## src/rtl/console_tx.sv

```systemverilog
// console_tx: memory-mapped console output. CPU byte writes to the data
// address are queued in a small FIFO and sent as 8N1 frames on tx. The
// status byte is readable at the adjacent address.
module console_tx #(
  parameter int          CLKS_PER_BIT = 16,
  parameter int          FIFO_DEPTH   = 8,
  parameter logic [15:0] DATA_ADDR    = 16'h005A,
  parameter logic [15:0] STATUS_ADDR  = 16'h005B
) (
  input  logic        clock,
  input  logic        reset,
  input  logic [15:0] address,
  input  logic        write_en,
  input  logic [7:0]  data_in,
  output logic [7:0]  data_out,
  output logic        selected,
  output logic        tx
);

  localparam int PTR_W = $clog2(FIFO_DEPTH);
  localparam int CNT_W = $clog2(CLKS_PER_BIT);
  localparam logic [CNT_W-1:0] LAST_CLK = CNT_W'(CLKS_PER_BIT - 1);
  localparam logic [PTR_W:0]   FULL_CNT = (PTR_W+1)'(FIFO_DEPTH);

  typedef enum logic [1:0] {
    ST_IDLE  = 2'd0,
    ST_START = 2'd1,
    ST_DATA  = 2'd2,
    ST_STOP  = 2'd3
  } tx_state_t;

  // FIFO storage and bookkeeping
  logic [7:0]       fifo_mem [FIFO_DEPTH];
  logic [PTR_W-1:0] head_reg;
  logic [PTR_W-1:0] tail_reg;
  logic [PTR_W:0]   count_reg;
  logic             overflow_reg;

  // Transmitter state
  tx_state_t        state_reg;
  logic [CNT_W-1:0] clk_cnt_reg;
  logic [2:0]       bit_idx_reg;
  logic [7:0]       shift_reg;
  logic             tx_reg;

  logic push_req;
  logic clear_req;
  logic fifo_empty;
  logic fifo_full;
  logic do_push;
  logic do_pop;
  logic bit_done;
  logic [7:0] status_byte;

  assign push_req   = write_en && (address == DATA_ADDR);
  assign clear_req  = write_en && (address == STATUS_ADDR);
  assign fifo_empty = (count_reg == '0);
  assign fifo_full  = (count_reg == FULL_CNT);
  // Full/empty are taken from pre-edge state: a push into a full FIFO is
  // dropped even when the transmitter pops on the same edge.
  assign do_push    = push_req && !fifo_full;
  assign do_pop     = (state_reg == ST_IDLE) && !fifo_empty;
  assign bit_done   = (clk_cnt_reg == LAST_CLK);

  assign status_byte = {4'b0000, overflow_reg, (state_reg != ST_IDLE),
                        fifo_full, fifo_empty};
  assign selected    = (address == DATA_ADDR) || (address == STATUS_ADDR);
  assign data_out    = (address == STATUS_ADDR) ? status_byte : 8'h00;
  assign tx          = tx_reg;

  // FIFO data array, kept reset-free so it maps onto RAM
  always_ff @(posedge clock) begin
    if (do_push) begin
      fifo_mem[tail_reg] <= data_in;
    end
  end

  // FIFO pointers, occupancy count and sticky overflow flag
  always_ff @(posedge clock) begin
    if (reset) begin
      head_reg     <= '0;
      tail_reg     <= '0;
      count_reg    <= '0;
      overflow_reg <= 1'b0;
    end else begin
      if (do_push) tail_reg <= tail_reg + PTR_W'(1);
      if (do_pop)  head_reg <= head_reg + PTR_W'(1);
      case ({do_push, do_pop})
        2'b10:   count_reg <= count_reg + 1'b1;
        2'b01:   count_reg <= count_reg - 1'b1;
        default: count_reg <= count_reg;
      endcase
      // A status write wins over a simultaneous overflow event.
      if (clear_req) begin
        overflow_reg <= 1'b0;
      end else if (push_req && fifo_full) begin
        overflow_reg <= 1'b1;
      end
    end
  end

  // Serial transmitter: start bit, 8 data bits LSB first, stop bit
  always_ff @(posedge clock) begin
    if (reset) begin
      state_reg   <= ST_IDLE;
      clk_cnt_reg <= '0;
      bit_idx_reg <= '0;
      shift_reg   <= '0;
      tx_reg      <= 1'b1;
    end else begin
      case (state_reg)
        ST_IDLE: begin
          tx_reg      <= 1'b1;
          clk_cnt_reg <= '0;
          if (do_pop) begin
            shift_reg <= fifo_mem[head_reg];
            tx_reg    <= 1'b0;
            state_reg <= ST_START;
          end
        end
        ST_START: begin
          if (bit_done) begin
            clk_cnt_reg <= '0;
            bit_idx_reg <= '0;
            tx_reg      <= shift_reg[0];
            state_reg   <= ST_DATA;
          end else begin
            clk_cnt_reg <= clk_cnt_reg + 1'b1;
          end
        end
        ST_DATA: begin
          if (bit_done) begin
            clk_cnt_reg <= '0;
            if (bit_idx_reg == 3'd7) begin
              tx_reg    <= 1'b1;
              state_reg <= ST_STOP;
            end else begin
              shift_reg   <= {1'b0, shift_reg[7:1]};
              tx_reg      <= shift_reg[1];
              bit_idx_reg <= bit_idx_reg + 1'b1;
            end
          end else begin
            clk_cnt_reg <= clk_cnt_reg + 1'b1;
          end
        end
        ST_STOP: begin
          if (bit_done) begin
            clk_cnt_reg <= '0;
            state_reg   <= ST_IDLE;
          end else begin
            clk_cnt_reg <= clk_cnt_reg + 1'b1;
          end
        end
        default: begin
          tx_reg    <= 1'b1;
          state_reg <= ST_IDLE;
        end
      endcase
    end
  end

endmodule

```

## config.mk

```make
export PLATFORM = asap7
export DESIGN_NAME = console_tx
export DESIGN_NICKNAME = d
export VERILOG_FILES = /design/src/rtl/console_tx.sv
export SDC_FILE = /design/constraint.sdc
export NUM_CORES = 1
export LEC_CHECK = 0
export ABC_AREA = 1
export BUFFER_PORTS_ARGS = -buffer_cell BUFx2_ASAP7_75t_R
export CAP_MARGIN = 20
export CORE_MARGIN = 1
export CORE_UTILIZATION = 55
export CORNER = WC
export DETAILED_ROUTE_END_ITERATION = 12
export PLACE_DENSITY = 0.75
export SYNTH_ARGS = -nofsm -noshare
export SYNTH_HDL_FRONTEND = slang
export SYNTH_SLANG_ARGS = --single-unit
```

## constraint.sdc

```tcl
# times in ps, capacitances in fF
create_clock -name clock -period 560 [get_ports clock]
set_clock_uncertainty 10 [all_clocks]
set_input_delay 84 -clock clock [delete_from_list [all_inputs] [get_ports clock]]
set_output_delay 84 -clock clock [all_outputs]
set_load 3 [all_outputs]
```

# [Word level (Yosys, flattened, before mapping)]
# Memories as Yosys holds them, arrays and structs flattened. A register that Yosys moved wholly into a read port is not among the register bits.
# Cells that the tools add are included.
[word_totals] ff_bits=29 latch_bits=0 ramBits=64 mem_bits_ro=0 memories=1
[classes] add_sub_neg=6 mul=0 div=0 magnitude_cmp=0 n_eq_ne=16 n_shift=0 mux=27 bitwise_logic=0 reduce_logical=21
[memory_table] memory="fifo_mem" words=8 word_bits=8 read_ports=1 rd_ports_with_merged_regs=1 write_ports=1 line_no="33" rtl="logic [7:0] fifo_mem [FIFO_DEPTH];"
[op_table] op="equality test 16 x 7 -> 1 bit (second input constant)" n=2
[op_table] op="2-to-1 mux 8 bit" n=3
[op_table] op="case mux 4 bit (2 select lines)" n=2
[op_table] op="case mux 8 bit (2 select lines)" n=1
[op_table] op="2-to-1 mux 3 bit" n=5
[op_table] op="inequality test 2 bit (second input constant)" n=6
[op_table] op="2-to-1 mux 2 bit" n=5
[op_table] op="adder 3 x 1 -> 3 bit (second input constant)" n=3
[op_table] op="adder 4 x 1 -> 4 bit (second input constant)" n=2
[op_table] op="equality test 4 bit (second input constant)" n=2
[op_table] op="2-to-1 mux 4 bit" n=2
[op_table] op="case mux 2 bit (4 select lines)" n=1
[op_table] op="AND reduction 4 bit" n=2
[op_table] op="nonzero test 2 bit" n=4
[op_table] op="equality test 2 bit (second input constant)" n=3
[op_table] op="2-to-1 mux 1 bit" n=6
[op_table] op="case mux 3 bit (2 select lines)" n=1
[op_table] op="logical AND 1 bit" n=5
[op_table] op="AND reduction 5 bit" n=1
[op_table] op="equality test 2 x 1 -> 1 bit (second input constant)" n=2
[op_table] op="zero test 4 bit" n=1
[op_table] op="subtractor 4 x 1 -> 4 bit (second input constant)" n=1
[op_table] op="equality test 3 bit (second input constant)" n=1
[op_table] op="case mux 1 bit (3 select lines)" n=1
[op_table] op="other kinds (7)" n=8

# [Logic depth before layout (Yosys ltp)]
# Gate-level depths: netlist (run 1).
[depth] ltp_word=5 mapped_depth=13 ltp_nobuf=13

# [Least setup slack after synthesis (run 1)]
# OpenSTA, ideal clock, no wires.
[synth_timing] kind="reg-to-reg" from="reg state_reg[0]" to="reg shift_reg[5]" setup_ps=29.9 arrival_time_ps=437.3 required_time_ps=520.1 slack_ps=82.8 stages_incl_launch_ff=11 path_buffers=2 synth_period_minus_slack_ps=477.2 cell_sequence="DFFHQNx1 > INVx2 > NOR2x2 > INVx2 > NOR2x1 > AO21x1 > BUFx3 > BUFx6f > AOI21x1 > NAND2x1 > AOI21x1"
[synth_via] elab_chain_len=4 elab_cells_between_ends=9 cone_classes="4 x eq/ne; 1 x mux; 4 x reduce/logical"
[synth_lines] item="from (decl)" line_no="40" rtl="tx_state_t state_reg;"
[synth_lines] item="from (signal assigned)" line_no="105" rtl="state_reg <= ST_IDLE;"
[synth_lines] item="from (signal assigned)" line_no="118" rtl="state_reg <= ST_START;"
[synth_lines] item="from (signal assigned)" line_no="126" rtl="state_reg <= ST_DATA;"
[synth_lines] item="zero test 2 bit" line_no="62, 111"
[synth_lines] item="logical AND 1 bit" line_no="62" rtl="assign do_pop = (state_reg == ST_IDLE) && !fifo_empty;"
[synth_lines] item="inequality test 2 bit (no line)"
[synth_lines] item="AND reduction 4 bit (no line)"
[synth_lines] item="to (signal assigned)" line_no="116" rtl="shift_reg <= fifo_mem[head_reg];"
[synth_lines] item="to (signal assigned)" line_no="138" rtl="shift_reg <= {1'b0, shift_reg[7:1]};"
[synth_lines] item="to (decl)" line_no="43" rtl="logic [7:0] shift_reg;"
# Parallel ways exist; a longest one is shown, timed or not.
# A chain may end at the register's enable or synchronous reset.

# [Worst setup path in the final report (run 1)]
[layout_timing] from="reg count_reg[0]" to="mem fifo_mem[6][7]"
[layout_via] elab_chain_len=5
[layout_lines] item="from (decl)" line_no="36" rtl="logic [PTR_W:0] count_reg;"
[layout_lines] item="from (signal assigned)" line_no="89" rtl="2'b10: count_reg <= count_reg + 1'b1;"
[layout_lines] item="from (signal assigned)" line_no="90" rtl="2'b01: count_reg <= count_reg - 1'b1;"
[layout_lines] item="from (signal assigned)" line_no="91" rtl="default: count_reg <= count_reg;"
[layout_lines] item="equality test 4 bit" line_no="58" rtl="assign fifo_full = (count_reg == FULL_CNT);"
[layout_lines] item="zero test 1 bit" line_no="61" rtl="assign do_push = push_req && !fifo_full;"
[layout_lines] item="logical AND 1 bit" line_no="61"
[layout_lines] item="2-to-1 mux 1 bit" line_no="73" rtl="if (do_push) begin"
[layout_lines] item="2-to-1 mux 1 bit (not written as such)" line_no="74" rtl="fifo_mem[tail_reg] <= data_in;"
[layout_lines] item="to (decl)" line_no="33"
# No other way between the ends.

==> results_dict.tcl, run 1 <==
set metrics [dict create \
    min_period_over_period_pct 90.9 \
    whs_path_depth 2 \
    setup_viol 0 \
    grt_pass1_wl_um 2140 \
    cp.buffers_inverters 2 \
    die_h_um 13.4 \
    ant_nets 0 \
    critPathMaxStageDelay_ps 120 \
    root_buffer "BUFx4" \
    firstDrtPassIters 4 \
    rsz0062_at_grt "false" \
    drcViolationCount 0 \
    ys_ff_latch 96 \
    maxCapViolCount 0 \
    irDropWorstVdd_mv 2.69 \
    cp_top_family "simple AND/OR/NAND/NOR gates" \
    worst_hold_slack_ps 8.93 \
    via_count 4923 \
    drtIter0Drc 105 \
    worstSetupPathType "register to register" \
    wirelength_um 1300 \
    path_cells "INVx3 > OR4x2 > NAND3x2 > BUFx2 > OR4x1 > OAI21x1" \
    fp.dieArea_um2 179 \
    max_slew_margin_pct 41.3 \
    core_area_um2 126 \
    synth_flop_cell "DFFHQNx1" \
    syn_avg_cell_area_um2 0.123 \
    hpwl_um 936 \
    largest_register_ffs 64 \
    cts_made_buffers 9 \
    floorplan.initialDensity_pct 56.7 \
    holdPathEnd "overflow_reg$_SDFFE_PP0P_" \
    r2r_slack_ps 51 \
    clk_latency_ps 98 \
    cp_slowest_cell "BUFx2" \
    cts.clk_slew.worst_paths_ps 43 \
    die_w_um 13.4 \
    rr_worst_depth 6 \
    fillers 688 \
    finalHoldViolations 0 \
    required_ps 640 \
    max_freq_mhz 1960 \
    htreeDepth 3 \
    grt-ovfl-total 0 \
    reg2reg_from "count_reg[0]$_SDFFE_PP0P_" \
    status "finished, final reports clean" \
    postCtsSetupRepairBufs 0 \
    clock_sink_count 96 \
    reg2reg_to "fifo_mem[6][7]$_DFFE_PP_" \
    clk_path_buf_depth 2 \
    endpoint_kind "register" \
    fin_nets 626 \
    synth_cell_types 30 \
    io_buffers 32 \
    worstPathMaxFanout 32 \
    worst_pin_slew_ps 188 \
    cts_tree "done" \
    rows 41 \
    worstPathArrival_ps 589 \
    tns_ps 0 \
    fin_crit_ps 509 \
    holdBufCountCts 0 \
    synth.yosys.warnings 1 \
    cp-start-kind "register" \
    p_total_mw 0.499 \
    synth_area_um2 71.2 \
    routabilityCongestion 0.550 \
    ctsResizeCount 0 \
    synth.yosys.seq_area_share_pct 39.3 \
    p_leak_nw 889 \
    antenna_cells 0 \
    hold_path.class "input port to register" \
    power_density_nw_per_um2 6580 \
    first_global_vias 4705 \
    slew_violations 0 \
    grt_max_degree 33 \
    async_flop_share_pct 0 \
    synthCells 578 \
    grt_usage_pct 9.25 \
    drive_gt1_share_pct 15.3 \
    avgViaCountPerCell 7.19 \
    io_pins 37 \
    wire_per_inst_um 1.89 \
    syn2layout_area_growth_pct 6.43 \
    hold_start "write_en" \
]
## area by class of cell
class | instances | area (um2) | area share, %
inverters | 62 | 2.81 | 3.71
repair buffers | 44 | 3.30 | 4.35
clock buffers | 11 | 1.47 | 1.94
clock inverters | 5 | 0.437 | 0.577
well taps | 82 | 2.39 | 3.16
multi-input cells | 381 | 37.2 | 49.1
tie cells | 4 | 0.175 | 0.231
flip-flops and latches | 96 | 28.0 | 36.9
## metal layers
layer	GRT usage (%)	routed length (um)	up-vias
M7	0	0	-
M6	0	0	0
M5	2.86	37	0
M4	2.43	141	36
M3	19.3	643	306
M2	20.5	477	2615
M1	-	-	1966
## through the flow
| stage | area, um2 | worst slack, ps | std cells | utilization, % |
|---|---|---|---|---|
| CTS | 75.8 | 53.1 | 685 | 60.4 |
| floorplan | 71.3 | 82.8 | 581 | - |
| detailed placement | 73.9 | 61.1 | 669 | 58.9 |
| global route | 75.8 | 27.6 | 685 | 60.4 |
| finish | 75.8 | 50.8 | 685 | 60.4 |
| global placement | 73.9 | 70.2 | 669 | 58.9 |
## worst max path at each step
| stage | from | end | cells past startpoint |
|---|---|---|---|
| final | count_reg[0]$_SDFFE_PP0P_ | fifo_mem[6][7]$_DFFE_PP_ | 6 |
| after global routing | count_reg[0]$_SDFFE_PP0P_ | count_reg[2]$_SDFFE_PP0P_ | 11 |
| after CTS | count_reg[0]$_SDFFE_PP0P_ | count_reg[2]$_SDFFE_PP0P_ | 11 |
| after detailed placement | count_reg[0]$_SDFFE_PP0P_ | fifo_mem[1][7]$_DFFE_PP_ | 8 |
| after global placement | state_reg[0]$_SDFFE_PP0P_ | count_reg[2]$_SDFFE_PP0P_ | 10 |
| after floorplan | state_reg[0]$_SDFFE_PP0P_ | shift_reg[5]$_SDFFE_PP0P_ | 10 |
## Yosys cell counts (all sizes together) (2+ instances only)
cell,number,area share (%)
AND2,12,1.5
AND3,27,3.3
AO21,93,11
AOI21,19,3.1
AOI211,2,0.49
BUF,38,4.4
DFFHQN,96,39
INV,62,4.0
NAND2,62,7.6
NAND3,2,0.63
NOR2,47,6.1
OA21,5,0.72
OA211,2,0.33
OAI21,61,10
OR3,11,1.4
OR4,33,4.8
## cell families (layout without fill, tap and decap cells)
family                   count (synthesis)  after routing  share of synthesized area, %
XOR/XNOR                                 1              1                         0.225
AO/OA/AOI/OAI                          182            182                          26.1
other                                    1              4                        0.0614
flip-flops                              96             96                          39.3
adder cells (fa/ha/maj)                  1              1                         0.287
buffers and inverters                  100            122                          8.37
AND/OR/NAND/NOR                        197            197                          25.7
## placed cells by master (no fill, tap or decap), types with 2 or more instances in the layout
| master | netlist | routed |
|---|---|---|
| AND2x2 | 12 | 12 |
| AND3x1 | 27 | 27 |
| AO21x1 | 93 | 93 |
| AOI211x1 | 2 | 2 |
| AOI21x1 | 19 | 19 |
| BUFx2 | 32 | 42 |
| BUFx4 | 0 | 9 |
| DFFHQNx1 | 96 | 96 |
| INVx1 | 57 | 57 |
| INVx2 | 3 | 3 |
| INVx3 | 2 | 5 |
| NAND2x1 | 62 | 62 |
| NOR2x1 | 43 | 43 |
| NOR2x2 | 4 | 4 |
| OA211x2 | 2 | 2 |
| OA21x2 | 5 | 5 |
| OAI21x1 | 61 | 61 |
| OR3x1 | 11 | 11 |
| OR4x1 | 32 | 32 |
| TIELOx1 | 1 | 4 |
## power breakdown
group,internal (mW),switching [mW]
Sequential,0.185,0.0126
Clock,0.0431,0.0552
Combinational,0.0876,0.114
Power figures use the tool's default switching activity.
==> inputs of run 2 (changes only) <==
- clock period: 560 -> 550 ps (I/O delays scaled with it)
==> results_dict.tcl, run 2 (synthesis gave the netlist of run 1 again) <==
set metrics [dict create \
    grt_max_degree 33 \
    cp_slowest_cell "DFFHQNx1" \
    grtUsagem3_pct 19.0 \
    rsz0062_at_grt "false" \
    multi_input_area_um2 37.2 \
    postCtsSetupRepairBufs 0 \
    fin_nets 625 \
    avgViaCountPerCell 7.17 \
    cts_made_buffers 9 \
    dp.cells 668 \
    io_pins 37 \
    hold_start "write_en" \
    max_freq_mhz 1960 \
    cts_tree "done" \
    antenna_cells 0 \
    largest_register_ffs 64 \
    rr_worst_depth 8 \
    floorplan.initialDensity_pct 56.7 \
    slew_violations 0 \
    grt_usage_pct 9.63 \
    p_leak_nw 892 \
    status "finished, final reports clean" \
    htreeDepth 3 \
    maxCapViolCount 0 \
    firstDrtPassIters 4 \
    worstPathArrival_ps 589 \
    endpoint_kind "register" \
    cts.clk_slew.worst_paths_ps 41 \
    wirelength_um 1350 \
    irDropWorstVdd_mv 3.27 \
    fp.dieArea_um2 179 \
    final_common_cell "DFFHQNx1" \
    layout.cells.non_filler 683 \
    drtIter0Drc 119 \
    worst_pin_slew_ps 240 \
    grt-ovfl-total 0 \
    top_usage_layer "M2" \
    holdPathEnd "overflow_reg$_SDFFE_PP0P_" \
    die_h_um 13.4 \
    drcViolationCount 0 \
    setup_viol 0 \
    m4_usage_pct 1.98 \
    die_w_um 13.4 \
    finalHoldViolations 0 \
    hold_path.class "input port to register" \
    clk_latency_ps 98 \
    io_buffers 32 \
    fin_crit_ps 509 \
    critPathMaxStageDelay_ps 115 \
    reg2reg_from "count_reg[0]$_SDFFE_PP0P_" \
    ant_nets 0 \
    layout_common_cells "DFFHQNx1, AO21x1, NAND2x1" \
    routabilityCongestion 0.564 \
    cp.buffers_inverters 2 \
    use_m2_pct 22.9 \
    cp-start-kind "register" \
    clock_sink_count 96 \
    required_ps 630 \
    tns_ps 0 \
    whs_path_depth 2 \
    grt_pass1_wl_um 2210 \
    via_count 4899 \
    fillers 663 \
    min_period_over_period_pct 92.6 \
    ctsResizeCount 0 \
    drive_gt1_share_pct 15.0 \
    wire_per_inst_um 1.98 \
    path_cells "INVx3 > OR4x2 > NAND3x2 > NOR2x2 > INVx3 > NOR2x2 > NAND2x1 > OAI21x1" \
    max_slew_margin_pct 25.0 \
    rows 41 \
    power_density_nw_per_um2 6860 \
    worstSetupPathType "register to register" \
    worstPathMaxFanout 16 \
    root_buffer "BUFx4" \
    cp_top_family "simple AND/OR/NAND/NOR gates" \
    r2r_slack_ps 41 \
    layout.area.seq_um2 28.0 \
    reg2reg_to "fifo_mem[5][1]$_DFFE_PP_" \
    hpwl_um 960 \
    clk_path_buf_depth 2 \
    first_global_vias 4678 \
    holdBufCountCts 0 \
    syn2layout_area_growth_pct 6.65 \
    core_area_um2 126 \
]
==> run 2: cell types whose count changed in the layout (fill, tap and decap cells not counted), sizes merged <==
| cell | delta |
|---|---|
| BUF | +1 |
| INV | -3 |
==> run 2: routing by layer <==
metal	up-vias	share of wire, %	wire length, um
M7	-	0	0
M6	0	0	0
M5	0	3.0	40
M4	41	9.6	130
M3	270	49	661
M2	2625	38	518
M1	1963	-	-
==> run 2: worst reg2reg max path: stages, from the launching register on <==
cell and delay [ps]:
DFFHQNx1 115, INVx3 27, OR4x2 85, NAND3x2 65
NOR2x2 40, INVx3 29, NOR2x2 56, NAND2x1 52
OAI21x1 24
==> run 2: power by group <==
group	total (mW)	internal, mW	leakage, nW	switching [mW]
logic	0.208	0.0903	558	0.117
registers	0.202	0.189	294	0.0130
clock network	0.112	0.0568	40.3	0.0549
total	0.521	0.336	892	0.185
==> run 2: metrics by stage <==
| stage | instance area, um2 | hold WS (ps) | setup slack [ps] | power [mW] | util, % |
|---|---|---|---|---|---|
| 2_1_floorplan | 71.3 | 62.7 | 72.8 | 0.392 | - |
| 3_3_place_gp | 73.8 | 64.5 | 60.1 | 0.414 | 58.8 |
| 3_5_place_dp | 73.8 | 65.2 | 50.3 | 0.417 | 58.8 |
| 4_1_cts | 75.9 | 7.38 | 41.5 | 0.522 | 60.5 |
| 5_1_grt | 75.9 | 4.13 | 16.4 | 0.540 | 60.5 |
| 6_report | 75.9 | 8.75 | 40.5 | 0.521 | 60.5 |
==> run 2: how the worst max path moves through the flow <==
stage                                   start                         to  cells past startpoint
global route        count_reg[0]$_SDFFE_PP0P_   fifo_mem[5][1]$_DFFE_PP_                      8
finish              count_reg[0]$_SDFFE_PP0P_   fifo_mem[5][1]$_DFFE_PP_                      8
global placement                  address[12]   fifo_mem[0][4]$_DFFE_PP_                      9
detailed placement  count_reg[0]$_SDFFE_PP0P_   fifo_mem[2][4]$_DFFE_PP_                      6
floorplan           state_reg[0]$_SDFFE_PP0P_  shift_reg[5]$_SDFFE_PP0P_                     10
CTS                 count_reg[0]$_SDFFE_PP0P_   fifo_mem[2][4]$_DFFE_PP_                      6
==> run 2: layout make-up <==
class,instances,share of cell area (%)
Clock buffer,13,2.59
Clock inverter,2,0.230
Inverter,62,3.71
Multi-Input combinational cell,381,49.0
Sequential cell,96,36.9
Tap cell,82,3.15
Tie cell,4,0.230
Timing Repair Buffer,43,4.24
